**src/rtl/mult_result_collector.sv**
```systemverilog
// Collects products from a free-running 10-stage shift-add multiplier. Operands are
// latched at phase 0, the product is captured at phase 9, and results queue in a show-ahead FIFO.
module mult_result_collector #(
  parameter int DEPTH = 4,   // must be a power of two, >= 2
  parameter int SEQ_W = 8
) (
  input  logic             clk,
  input  logic             rst,
  input  logic [7:0]       op_a,
  input  logic [7:0]       op_b,
  input  logic             op_live,
  input  logic [15:0]      mult_out,
  output logic             res_valid,
  input  logic             res_ready,
  output logic [15:0]      res_data,
  output logic [7:0]       res_a,
  output logic [7:0]       res_b,
  output logic [SEQ_W-1:0] res_seq,
  output logic [3:0]       phase,
  output logic             overflow,
  output logic [7:0]       drop_count
);

  // Handshake: a result transfers on any rising edge where res_valid && res_ready;
  // res_valid never depends on res_ready, and head fields hold while res_valid && !res_ready.

  localparam int AW = (DEPTH > 1) ? $clog2(DEPTH) : 1;
  localparam int CW = AW + 1;
  localparam int EW = 16 + 8 + 8 + SEQ_W;
  localparam logic [3:0] LAST_PHASE = 4'd9;

  logic [7:0]       slot_a;
  logic [7:0]       slot_b;
  logic             slot_live;
  logic [SEQ_W-1:0] seq;

  logic [EW-1:0]    mem [DEPTH];
  logic [AW-1:0]    wr_ptr;
  logic [AW-1:0]    rd_ptr;
  logic [CW-1:0]    count;

  logic             fifo_empty;
  logic             fifo_full;
  logic             push_req;
  logic             push_ok;
  logic             pop;
  logic             drop;
  logic [EW-1:0]    head;

  assign fifo_empty = (count == '0);
  assign fifo_full  = (count == CW'(DEPTH));
  assign push_req   = (phase == LAST_PHASE) && slot_live;
  assign pop        = res_valid && res_ready;
  // A full FIFO still accepts a capture when the head leaves on the same edge.
  assign push_ok    = push_req && (!fifo_full || pop);
  assign drop       = push_req && fifo_full && !pop;

  assign res_valid  = !fifo_empty;
  assign head       = mem[rd_ptr];

  // Head fields read zero when empty so reset leaves clean outputs without clearing storage.
  always_comb begin
    res_data = '0;
    res_a    = '0;
    res_b    = '0;
    res_seq  = '0;
    if (res_valid) begin
      res_data = head[EW-1 -: 16];
      res_a    = head[SEQ_W+15 -: 8];
      res_b    = head[SEQ_W+7 -: 8];
      res_seq  = head[SEQ_W-1:0];
    end
  end

  always_ff @(posedge clk) begin
    if (!rst) begin
      phase      <= '0;
      slot_a     <= '0;
      slot_b     <= '0;
      slot_live  <= 1'b0;
      seq        <= '0;
      wr_ptr     <= '0;
      rd_ptr     <= '0;
      count      <= '0;
      overflow   <= 1'b0;
      drop_count <= '0;
    end else begin
      phase <= (phase == LAST_PHASE) ? 4'd0 : phase + 4'd1;

      if (phase == 4'd0) begin
        slot_a    <= op_a;
        slot_b    <= op_b;
        slot_live <= op_live;
      end

      // Sequence advances for every live slot, dropped or not, so gaps are visible downstream.
      if (push_req) begin
        seq <= seq + 1'b1;
      end

      if (push_ok) begin
        wr_ptr <= wr_ptr + 1'b1;
      end
      if (pop) begin
        rd_ptr <= rd_ptr + 1'b1;
      end

      case ({push_ok, pop})
        2'b10:   count <= count + 1'b1;
        2'b01:   count <= count - 1'b1;
        default: count <= count;
      endcase

      if (drop) begin
        overflow <= 1'b1;
        if (drop_count != 8'hFF) begin
          drop_count <= drop_count + 8'd1;
        end
      end
    end
  end

  always_ff @(posedge clk) begin
    if (push_ok) begin
      mem[wr_ptr] <= {mult_out, slot_a, slot_b, seq};
    end
  end

endmodule

```
**config.mk**
```make
export PLATFORM = ihp-sg13g2
export DESIGN_NAME = mult_result_collector
export DESIGN_NICKNAME = d
export VERILOG_FILES = /design/src/rtl/mult_result_collector.sv
export SDC_FILE = /design/constraint.sdc
export NUM_CORES = 1
export LEC_CHECK = 0
export ABC_AREA = 1
export BUFFER_PORTS_ARGS = -buffer_cell sg13g2_buf_4
export CORE_ASPECT_RATIO = 2
export CORE_MARGIN = 22
export CORE_UTILIZATION = 36
export DETAILED_ROUTE_END_ITERATION = 16
export SLEW_MARGIN = 20
export SYNTH_ARGS = -nofsm -noshare
export SYNTH_HDL_FRONTEND = slang
export SYNTH_SLANG_ARGS = --single-unit
```
**constraint.sdc**
```tcl
create_clock -name clk -period 3.5 [get_ports clk]
set_clock_uncertainty 0.15 [all_clocks]
set_input_delay 0.175 -clock clk [delete_from_list [all_inputs] [get_ports clk]]
set_output_delay 0.175 -clock clk [all_outputs]
set_load 0.03 [all_outputs]
```
-- Yosys cells after proc, flatten, opt, wreduce, memory -nomap -nowiden
Memory sizes are Yosys's and may differ from the RTL's. A register that Yosys moved wholly into a read port is not among the register bits.
Index checks and enable logic that the tools add are counted.
- add/subtract/negate cells: 7
- equal/unequal tests: 5
- multiplexer cells: 9
- bitwise operators: 1
- reductions and logical operators: 14
- operators by type and width (kind ; count):
    two-way mux 8 bit ; 3
    adder 8 x 1 -> 8 bit (second input constant) ; 2
    two-way mux 16 bit ; 1
    inequality test 8 bit (second input constant) ; 1
    one-hot mux 3 bit (2 select lines) ; 1
    logical AND 1 bit ; 5
    adder 2 x 1 -> 2 bit (second input constant) ; 2
    adder 4 x 1 -> 4 bit (second input constant) ; 1
    equality test 4 bit (second input constant) ; 1
    zero test 4 bit ; 1
    two-way mux 2 bit ; 2
    adder 3 x 1 -> 3 bit (second input constant) ; 1
    equality test 3 bit (second input constant) ; 1
    zero test 1 bit ; 3
    zero test 3 bit ; 1
    subtractor 3 x 1 -> 3 bit (second input constant) ; 1
    equality test 2 x 1 -> 1 bit (second input constant) ; 1
    equality test 2 bit (second input constant) ; 1
    two-way mux 1 bit ; 2
    AND reduction 2 bit ; 1
    nonzero test 2 bit ; 1
    OR reduction 2 bit ; 1
    logical OR 1 bit ; 1
    NOT 1 bit ; 1
- flip-flop bits (word level): 45
- memory bits (writable): 160
- memories kept: 1
- memory list (name ; words ; width ; read ports ; clocked after memory_dff ; wr ports ; line ; text):
    mem ; 4 ; 40 ; 1 ; 1 ; 1 ; 37 ; logic [EW-1:0] mem [DEPTH];

-- Longest topological paths before layout
Gate-level depths: netlist of run 1.
- depth in word-level cells: 7
- gate-level depth with buffers: 11
- depth with buffers taken out: 10

-- Least setup slack after synthesis of run 1
Ideal clock, no wire load.
- path type: flip-flop to flip-flop
- start point: reg phase[0]
- end point: mem mem[1][4] in the netlist's numbering
- library setup time: 0.127 ns
- arrival: 1.100 ns
- setup slack: 2.123 ns
- cell stages (with the launch flop): 10
- path through: dfrbpq_1 > nand4_1 > buf_4 > nor2b_2 > inv_2 > nor2_2 > nand2_2 > buf_8 > buf_16 > o21ai_1
- word-level cells in the longest chain between the ends: 5
- RTL lines (what ; line ; text):
    start, declared ; 19 ; output logic [3:0] phase,
    start signal, assigned ; 88 ; phase <= (phase == LAST_PHASE) ? 4'd0 : phase + 4'd1;
    equality test 4 bit ; 52 ; assign push_req = (phase == LAST_PHASE) && slot_live;
    logical AND 1 bit ; 52 ;
    logical AND 1 bit ; 55 ; assign push_ok = push_req && (!fifo_full || pop);
    two-way mux 1 bit ; 124 ; if (push_ok) begin
    two-way mux 1 bit (implied by the code) ; 125 ; mem[wr_ptr] <= {mult_out, slot_a, slot_b, seq};
    end, declared ; 37 ;
Every way passes these cells.

==> flow_summary.yaml, run 1 <==
clock_tree:
  cts_hold_buf: 24
  cts_root_buffer: "buf_16"
  clk_latency_ns: 0.25
  clock_sinks: 207
  cts_tree: "done"
  cts.path.max_buffers: 3
  cts_made_buffers: 31
  cts_resized: 0
  clk_pin_slew_ns: 0.03
  htreeDepth: 2
  postCtsSetupBuffers: 0
timing:
  whs_ns: 0.0335
  finalMaxSlewViolations: 0
  post-route-min-period_ns: 2.12
  fin_crit_sh_pct: 60.4
  tightest_slew_ns: 0.408
  tns_ns: 0
  drv_fanout: 0
  worst_slack_ns: 1.38
  hold_viol_final: 0
  setup_viol: 0
  rsz0062_at_grt: "no"
  fmax_mhz: 473
  maxSlewHeadroom_pct: 83.7
routing:
  drc: 0
  wl_per_cell_um: 22.8
  routed_wl_um: 33700
  drt-pass1-iter-count: 5
  dr.first_iter.drc_count: 303
  vias_per_cell: 5.37
  vias: 7955
  ant_nets: 0
floorplanning:
  num_io_pins: 90
  coreArea_mm2: 0.0497
  die_x_um: 203
  initial_core_util_pct: 36.4
  row_count: 83
  n_tap_cell: 0
  die_area_mm2: 0.0731
  dieHeight_um: 361
placed_design:
  numPortBuffers: 89
  place_congestion: 0.508
  dp_hpwl_um: 26200
  place_area_mm2: 0.0205
  place_ws_ns: 1.53
  placed_cells: 1423
global_routing:
  overflow: 0
  grt_max_degree: 9
  antenna_found_initial: 0
  grt_pass1_wl_um: 52500
  grt_use_total_pct: 6.08
  grt_pass1_vias: 7952
layout:
  stdcell_area_mm2: 0.0224
  layout.nets: 1516
  layout-drive-gt1-share_pct: 11.8
  num_antenna_cells: 0
  layout.cells.non_filler: 1481
  area_growth_pct: 24.0
  finalCoreUtilization_pct: 45.2
critical_path:
  reg2reg_from: "phase[1]"
  end_kind: "primary output"
  path_class: "flop to primary output"
  path_max_fanout: 8
  crit_required_ns: 3.17
  startpoint_type: "flop"
  arrival_ns: 1.79
power:
  power_density_mw_per_mm2: 288
  finalPower_mw: 6.46
  ir_worst_vdd_uv: 3900
  leakagePower_nw: 1820
synthesis:
  avgSynthCellArea_um2: 16.4
  synth.distinct_cells: 25
  yosysSeqAreaShare_pct: 56.0
  netlist_instances: 1105
  synth_area_mm2: 0.0181
  yosysWarnings: 1
  synth_seq_cells: 207
flow_run:
  cap_violations: 0
status:
  status: "finished clean"
worst_hold_path:
  hold_class: "primary input to flop"
  hp-start: "mult_out[5]"
## cells by family after synthesis
| family | share of synthesized area, % |
|---|---|
| buffers and inverters | 9.09 |
| flip-flops | 56.0 |
| other | 0.0401 |
| AND/OR/NAND/NOR | 17.9 |
| AO/OA/AOI/OAI | 16.4 |
| XOR/XNOR | 0.481 |
## cells in the final DEF (no fill, tap or decap)
cell,Yosys,routed
nor2_2,2,2
nand2_1,139,139
nor2_1,34,34
tiehi,1,207
inv_1,103,104
nand3_1,55,55
and3_1,1,1
xor2_1,1,1
buf_1,38,96
dfrbpq_1,207,207
nand4_1,3,3
nor2b_1,4,4
buf_16,8,33
nor2b_2,1,1
nand2b_1,81,81
a21oi_1,107,107
nor3_1,16,16
o21ai_1,221,221
nand2_2,44,44
buf_2,20,4
xnor2_1,5,5
nor4_1,1,1
buf_4,1,89
inv_2,2,2
dlygate4sd3_1,0,24
## metal layers
metal / part of all wire, % / track usage (%) / vias up / wire, µm
Metal3: 39 / 8.55 / 93 / 13100
Metal2: 60 / 16.7 / 3539 / 20100
Metal5: 0 / 0 / - / 0
Metal4: 1.4 / 0.0299 / 0 / 488
Metal1: - / - / 4323 / -
## state kept, by name (all words and copies together), names as in the netlist, named ones only
register	count
rd_ptr	2
slot_live	1
slot_b	8
seq	8
wr_ptr	2
mem	160
count	3
overflow	1
slot_a	8
phase	4
drop_count	8
## power breakdown
| group | switching, mW | internal (mW) |
|---|---|---|
| sequential | 0.0220 | 3.28 |
| combinational | 0.728 | 0.358 |
| clock | 0.697 | 1.37 |
## worst paths after layout
kind / depth (start not counted) / endpoint / slack (ns)
worst max-delay path: 9 / res_data[6] / 1.38
worst min-delay path: 3 / mem[0][29] / 0.03
worst max register to register: 10 / mem[1][14] / 1.50
worst min register to register: 2 / mem[0][39] / 0.13
## critical path: stages (launching register included)
cell and delay [ns]:
dfrbpq_1 0.29, inv_1 0.23, buf_1 0.18, buf_1 0.15, buf_1 0.13, buf_1 0.14
nand2b_1 0.07, nand3_1 0.08, a21oi_1 0.12, buf_4 0.14
## cells in the mapped netlist
master    number  area (µm²)
a21oi_1      107         971
buf_1         38         276
nand4_1        3        32.7
nor2b_2        1        12.7
nand3_1       55         499
buf_4          1        14.5
tiehi          1        7.26
dfrbpq_1     207       10100
nor2b_1        4        36.3
buf_8         10         236
xor2_1         1        14.5
buf_16         8         363
nand2_2       44         479
nor2_2         2        21.8
o21ai_1      221        2000
buf_2         20         181
nor2_1        34         247
nor3_1        16         145
nand2b_1      81         735
inv_1        103         561
nor4_1         1        10.9
inv_2          2        14.5
xnor2_1        5        72.6
nand2_1      139        1010
and3_1         1        12.7
## cell type report
cell class / count / area, µm²
tie cells: 207 / 1500
inverters: 105 / 575
flip-flops and latches: 207 / 10100
clock inverters: 1 / 5.44
fillers: 2984 / 27300
multi-input cells: 715 / 6300
clock buffers: 33 / 1500
repair buffers: 213 / 2420
Power figures use the tool's default switching activity.
==> run 2: changes to the inputs <==
==> constraint.sdc (replaced) <==
create_clock -name clk -period 1.9 [get_ports clk]
set_clock_uncertainty 0.15 [all_clocks]
set_input_delay 0.095 -clock clk [delete_from_list [all_inputs] [get_ports clk]]
set_output_delay 0.095 -clock clk [all_outputs]
set_load 0.03 [all_outputs]
==> flow_summary.yaml, run 2 (same netlist as run 1, synthesis figures left out) <==
clock_tree:
  cts_root_buffer: "buf_16"
  cts.path.max_buffers: 3
  clk_latency_ns: 0.25
  postCtsSetupBuffers: 0
  clk_pin_slew_ns: 0.02
  cts_hold_buf: 34
  clock_sinks: 207
  cts_made_buffers: 31
  cts_resized: 0
  htreeDepth: 2
  cts_tree: "done"
timing:
  tns_ns: 0
  finalMaxSlewViolations: 0
  drv_fanout: 0
  tightest_slew_ns: 0.380
  worst_slack_ns: 0.177
  fmax_mhz: 580
  hold_viol_final: 0
  post-route-min-period_ns: 1.72
  setup_viol: 0
  maxSlewHeadroom_pct: 84.9
  rsz0062_at_grt: "no"
  fin_crit_sh_pct: 90.7
routing:
  vias: 8064
  wl_metal2_um: 20300
  drc: 0
  vias_per_cell: 5.31
  ant_nets: 0
  dr.first_iter.drc_count: 344
  wl_per_cell_um: 22.6
  wl_metal3_um: 13300
  route.metal4.wl_um: 655
  routed_wl_um: 34200
  top_layer: "Metal4"
  drt-pass1-iter-count: 4
layout:
  layout.cells.non_filler: 1518
  largest_reg_flops: 160
  nFillCells: 2981
  mostFrequentLayoutCells: "o21ai_1, dfrbpq_1, tiehi, nand2_1, a21oi_1"
  layout-drive-gt1-share_pct: 13.2
  area_growth_pct: 27.0
  num_antenna_cells: 0
  stdcell_area_mm2: 0.0230
  layout.nets: 1553
  largest_register: "mem"
  layout_commonest_cell: "o21ai_1"
critical_path:
  crit_required_ns: 1.65
  r2r_cells: 8
  startpoint_type: "flop"
  end_kind: "primary output"
  path_max_fanout: 8
  r2r_slack_ns: 0.27
  arrival_ns: 1.48
  path_class: "flop to primary output"
  reg2reg_from: "phase[1]"
  r2r-end: "drop_count[6]"
power:
  leakagePower_nw: 1790
  ir_worst_vdd_uv: 9510
  finalPower_mw: 12.1
  power_density_mw_per_mm2: 524
flow_run:
  cap_violations: 0
status:
  status: "finished clean"
global_routing:
  grt_use_total_pct: 6.15
  grt_pass1_vias: 8142
  antenna_found_initial: 0
  grt_pass1_wl_um: 53600
  overflow: 0
  grt_max_degree: 9
floorplanning:
  num_io_pins: 90
  n_tap_cell: 0
  die_area_mm2: 0.0731
  initial_core_util_pct: 36.4
  row_count: 83
  dieHeight_um: 361
  die_x_um: 203
  coreArea_mm2: 0.0497
worst_hold_path:
  holdPathStages: 5
  hp-start: "res_ready"
  hold_class: "primary input to flop"
placed_design:
  numPortBuffers: 89
  place_ws_ns: 0.241
  placed_cells: 1450
  place_congestion: 0.511
  dp_hpwl_um: 26100
  place_area_mm2: 0.0209
## run 2: cell count changes in the layout (fill, tap and decap cells not counted)
cell	change
buf_1	+1
buf_4	+3
buf_8	+8
buf_2	+15
dlygate4sd3_1	+10
## run 2: routing by layer
metal	global-route usage (%)	vias to the layer above
Metal5	0	-
Metal1	-	4410
Metal4	0	0
Metal3	8.56	97
Metal2	17.0	3557
## run 2: layout make-up
type / count / area (µm²) / share of cell area [%]
tie cells: 207 / 1500 / 6.54
flip-flops and latches: 207 / 10100 / 44.1
clock buffers: 33 / 1500 / 6.51
inverters: 105 / 575 / 2.50
clock inverters: 1 / 5.44 / 0.0237
repair buffers: 250 / 2960 / 12.9
multi-input cells: 715 / 6300 / 27.4
## run 2: how the worst max path moves through the flow
stage | endpoint | slack, ns | startpoint | depth (start not counted)
after floorplan | mem[1][4] | 0.52 | phase[0] | 9
after global placement | drop_count[6] | 0.24 | phase[1] | 8
after detailed placement | drop_count[6] | 0.24 | phase[1] | 8
after global routing | res_b[4] | 0.002 | flop | 7
final | res_b[4] | 0.18 | flop | 7
after CTS | res_b[4] | 0.12 | flop | 7
## run 2: critical path, stage by stage (launching register included)
cell      delay, ns
dfrbpq_1       0.20
inv_1          0.18
buf_2          0.19
buf_1          0.18
buf_1          0.13
o21ai_1        0.07
a21oi_1        0.12
buf_4          0.15
## run 2: stage by stage
step	hold WS, ns	util [%]
finish	0.0466	46.2
global route	0.0456	46.2
CTS	0.0169	46.2
detailed placement	0.127	42.1
global placement	0.124	42.1
floorplan	0.0843	-
## run 2: report_power, final
group          switching [mW]  internal (mW)
Sequential             0.0337           6.04
Clock                    1.29           2.53
Combinational            1.38          0.777
==> run 3: changes to the inputs <==
--- a/config.mk
+++ b/config.mk
@@ -5,12 +5,15 @@
 export SDC_FILE = /design/constraint.sdc
 export NUM_CORES = 1
 export LEC_CHECK = 0
-export ABC_AREA = 1
 export BUFFER_PORTS_ARGS = -buffer_cell sg13g2_buf_4
+export CELL_PAD_IN_SITES_DETAIL_PLACEMENT = 0
+export CELL_PAD_IN_SITES_GLOBAL_PLACEMENT = 2
 export CORE_ASPECT_RATIO = 2
 export CORE_MARGIN = 22
 export CORE_UTILIZATION = 36
+export CTS_CLUSTER_SIZE = 7
 export DETAILED_ROUTE_END_ITERATION = 16
+export PLACE_DENSITY_LB_ADDON = 0.1
 export SLEW_MARGIN = 20
 export SYNTH_ARGS = -nofsm -noshare
 export SYNTH_HDL_FRONTEND = slang
==> flow_summary.yaml, run 3 <==
synthesis:
  yosysWarnings: 1
  synth_area_mm2: 0.0174
  ys.flop_type: "dfrbpq_1"
  synth.distinct_cells: 35
  synth_commonest_cells: "dfrbpq_1, mux2_1, and2_1, mux4_1, buf_1"
  yosysTopAreaCell: "dfrbpq_1"
  netlist_instances: 703
  yosysSeqAreaShare_pct: 58.3
  avgSynthCellArea_um2: 24.8
  synth_top_area_share_pct: 58.3
  synth_most_common_cell: "dfrbpq_1"
  synthTopCellsByArea: "dfrbpq_1, mux2_1, mux4_1, and2_1, buf_1"
  synth_seq_cells: 207
critical_path:
  startpoint_type: "flop"
  path_class: "flop to flop"
  r2r_cells: 8
  arrival_ns: 1.77
  end_kind: "flop"
  crit_required_ns: 1.89
  path_max_fanout: 7
clock_tree:
  clk_latency_ns: 0.26
  clock_sinks: 207
  cts.path.max_buffers: 3
  clk_pin_slew_ns: 0.02
  cts_made_buffers: 39
  htreeDepth: 3
  cts_root_buffer: "buf_16"
  cts_tree: "done"
floorplanning:
  die_area_mm2: 0.0708
  row_count: 82
  initial_core_util_pct: 36.2
  n_tap_cell: 0
  coreArea_mm2: 0.0481
  die_x_um: 199
  dieHeight_um: 355
  num_io_pins: 90
global_routing:
  antenna_found_initial: 0
  grt_use_total_pct: 6.45
  grt_pass1_wl_um: 51100
  grt_pass1_vias: 6805
  grt_max_degree: 9
  overflow: 0
layout:
  area_growth_pct: 31.0
  layout-drive-gt1-share_pct: 15.1
  largest_register: "mem"
  mostFrequentLayoutCells: "dfrbpq_1, tiehi, mux2_1, buf_4, buf_1"
  largest_reg_flops: 160
  stdcell_area_mm2: 0.0228
  layout.nets: 1133
  num_antenna_cells: 0
timing:
  fmax_mhz: 561
  tightest_slew_ns: 0.347
  maxSlewHeadroom_pct: 86.1
  setup_viol: 0
  finalMaxSlewViolations: 0
  worst_slack_ns: 0.116
  drv_fanout: 0
  post-route-min-period_ns: 1.78
  hold_viol_final: 0
  fin_crit_sh_pct: 93.9
  whs_ns: 0.0330
placed_design:
  dp_hpwl_um: 25700
  place_area_mm2: 0.0203
  place_ws_ns: -0.00165
  numPortBuffers: 89
  place_congestion: 0.510
power:
  ir_worst_vdd_uv: 4590
  finalPower_mw: 10.9
  leakagePower_nw: 1740
  power_density_mw_per_mm2: 479
routing:
  drt-pass1-iter-count: 5
  wl_metal3_um: 14000
  vias_per_cell: 5.57
  vias: 6120
  wl_metal2_um: 19700
  drc: 0
  ant_nets: 0
  wl_per_cell_um: 30.8
  routed_wl_um: 33800
  dr.first_iter.drc_count: 266
  route.metal4.wl_um: 217
flow_run:
  cap_violations: 0
worst_hold_path:
  hold_class: "primary input to flop"
  holdPathStages: 4
status:
  status: "finished clean"
## run 3: changes by cell type after synthesis, moves of 61 or more
| cell | previous run | this run |
|---|---|---|
| inv_1 | 103 | 13 |
| mux2_1 | 0 | 165 |
| a21oi_1 | 107 | 26 |
| o21ai_1 | 221 | 11 |
| nand2_1 | 139 | 25 |
| nand2b_1 | 81 | 20 |
## run 3: timing repair
action,4_1_cts,5_1_grt
pin swaps,0,3
hold buffers,35,0
setup buffers,0,4
endpoints found under the hold margin,85,0
gates resized for setup,1,5
endpoints found under the setup margin,5,86
## run 3: cell families after synthesis
kind of cell,count (synthesis),synth area share (%)
AOI/OAI and AO/OA,41,2.24
xor gates and xnor gates,9,0.750
buffers and inverters,76,4.09
DFF,207,58.3
muxes,205,26.0
other,1,0.0417
and+or+nand+nor,164,8.67
## run 3: cell type report
class	count	area (µm²)
fill	2683	25300
sequential	207	10100
multi-input combinational	419	6550
timing repair buffer	210	2660
clock buffer	42	1880
tie	207	1500
inverter	13	70.8
## run 3: worst paths after layout
| check | startpoint | end | slack, ns |
|---|---|---|---|
| setup / recovery | phase[3] | mem[3][22] | 0.12 |
| hold / removal | res_ready | count[1] | 0.03 |
| setup reg to reg | phase[3] | mem[3][22] | 0.12 |
| hold reg to reg | overflow | overflow | 0.16 |
## run 3: per-stage QoR
stage,TNS [ns],utilization (%),cells
2_1_floorplan,0,-,909
3_3_place_gp,-0.0647,42.2,1017
3_5_place_dp,-0.00165,42.2,1017
4_1_cts,0,47.3,1094
5_1_grt,-0.232,47.5,1098
6_report,0,47.5,1098
## run 3: per-layer routing
| layer | part of all wire [%] | global-route usage (%) | up-vias |
|---|---|---|---|
| Metal5 | 0.0089 | 0 | - |
| Metal2 | 58 | 17.1 | 2765 |
| Metal3 | 41 | 9.50 | 51 |
| Metal1 | - | - | 3302 |
| Metal4 | 0.64 | 0 | 2 |
## run 3: report_power, final
| group | internal, mW | switching [mW] |
|---|---|---|
| Clock | 3.17 | 1.44 |
| Combinational | 0.142 | 0.146 |
| Sequential | 5.99 | 0.0380 |
| Total | 9.30 | 1.62 |
## run 3: critical path, cell delays in order, from the launching register on
cell	delay, ns
dfrbpq_1	0.19
buf_1	0.17
and2_2	0.18
nand3_1	0.14
nor4_2	0.17
buf_2	0.13
buf_1	0.18
buf_4	0.18
mux2_1	0.17
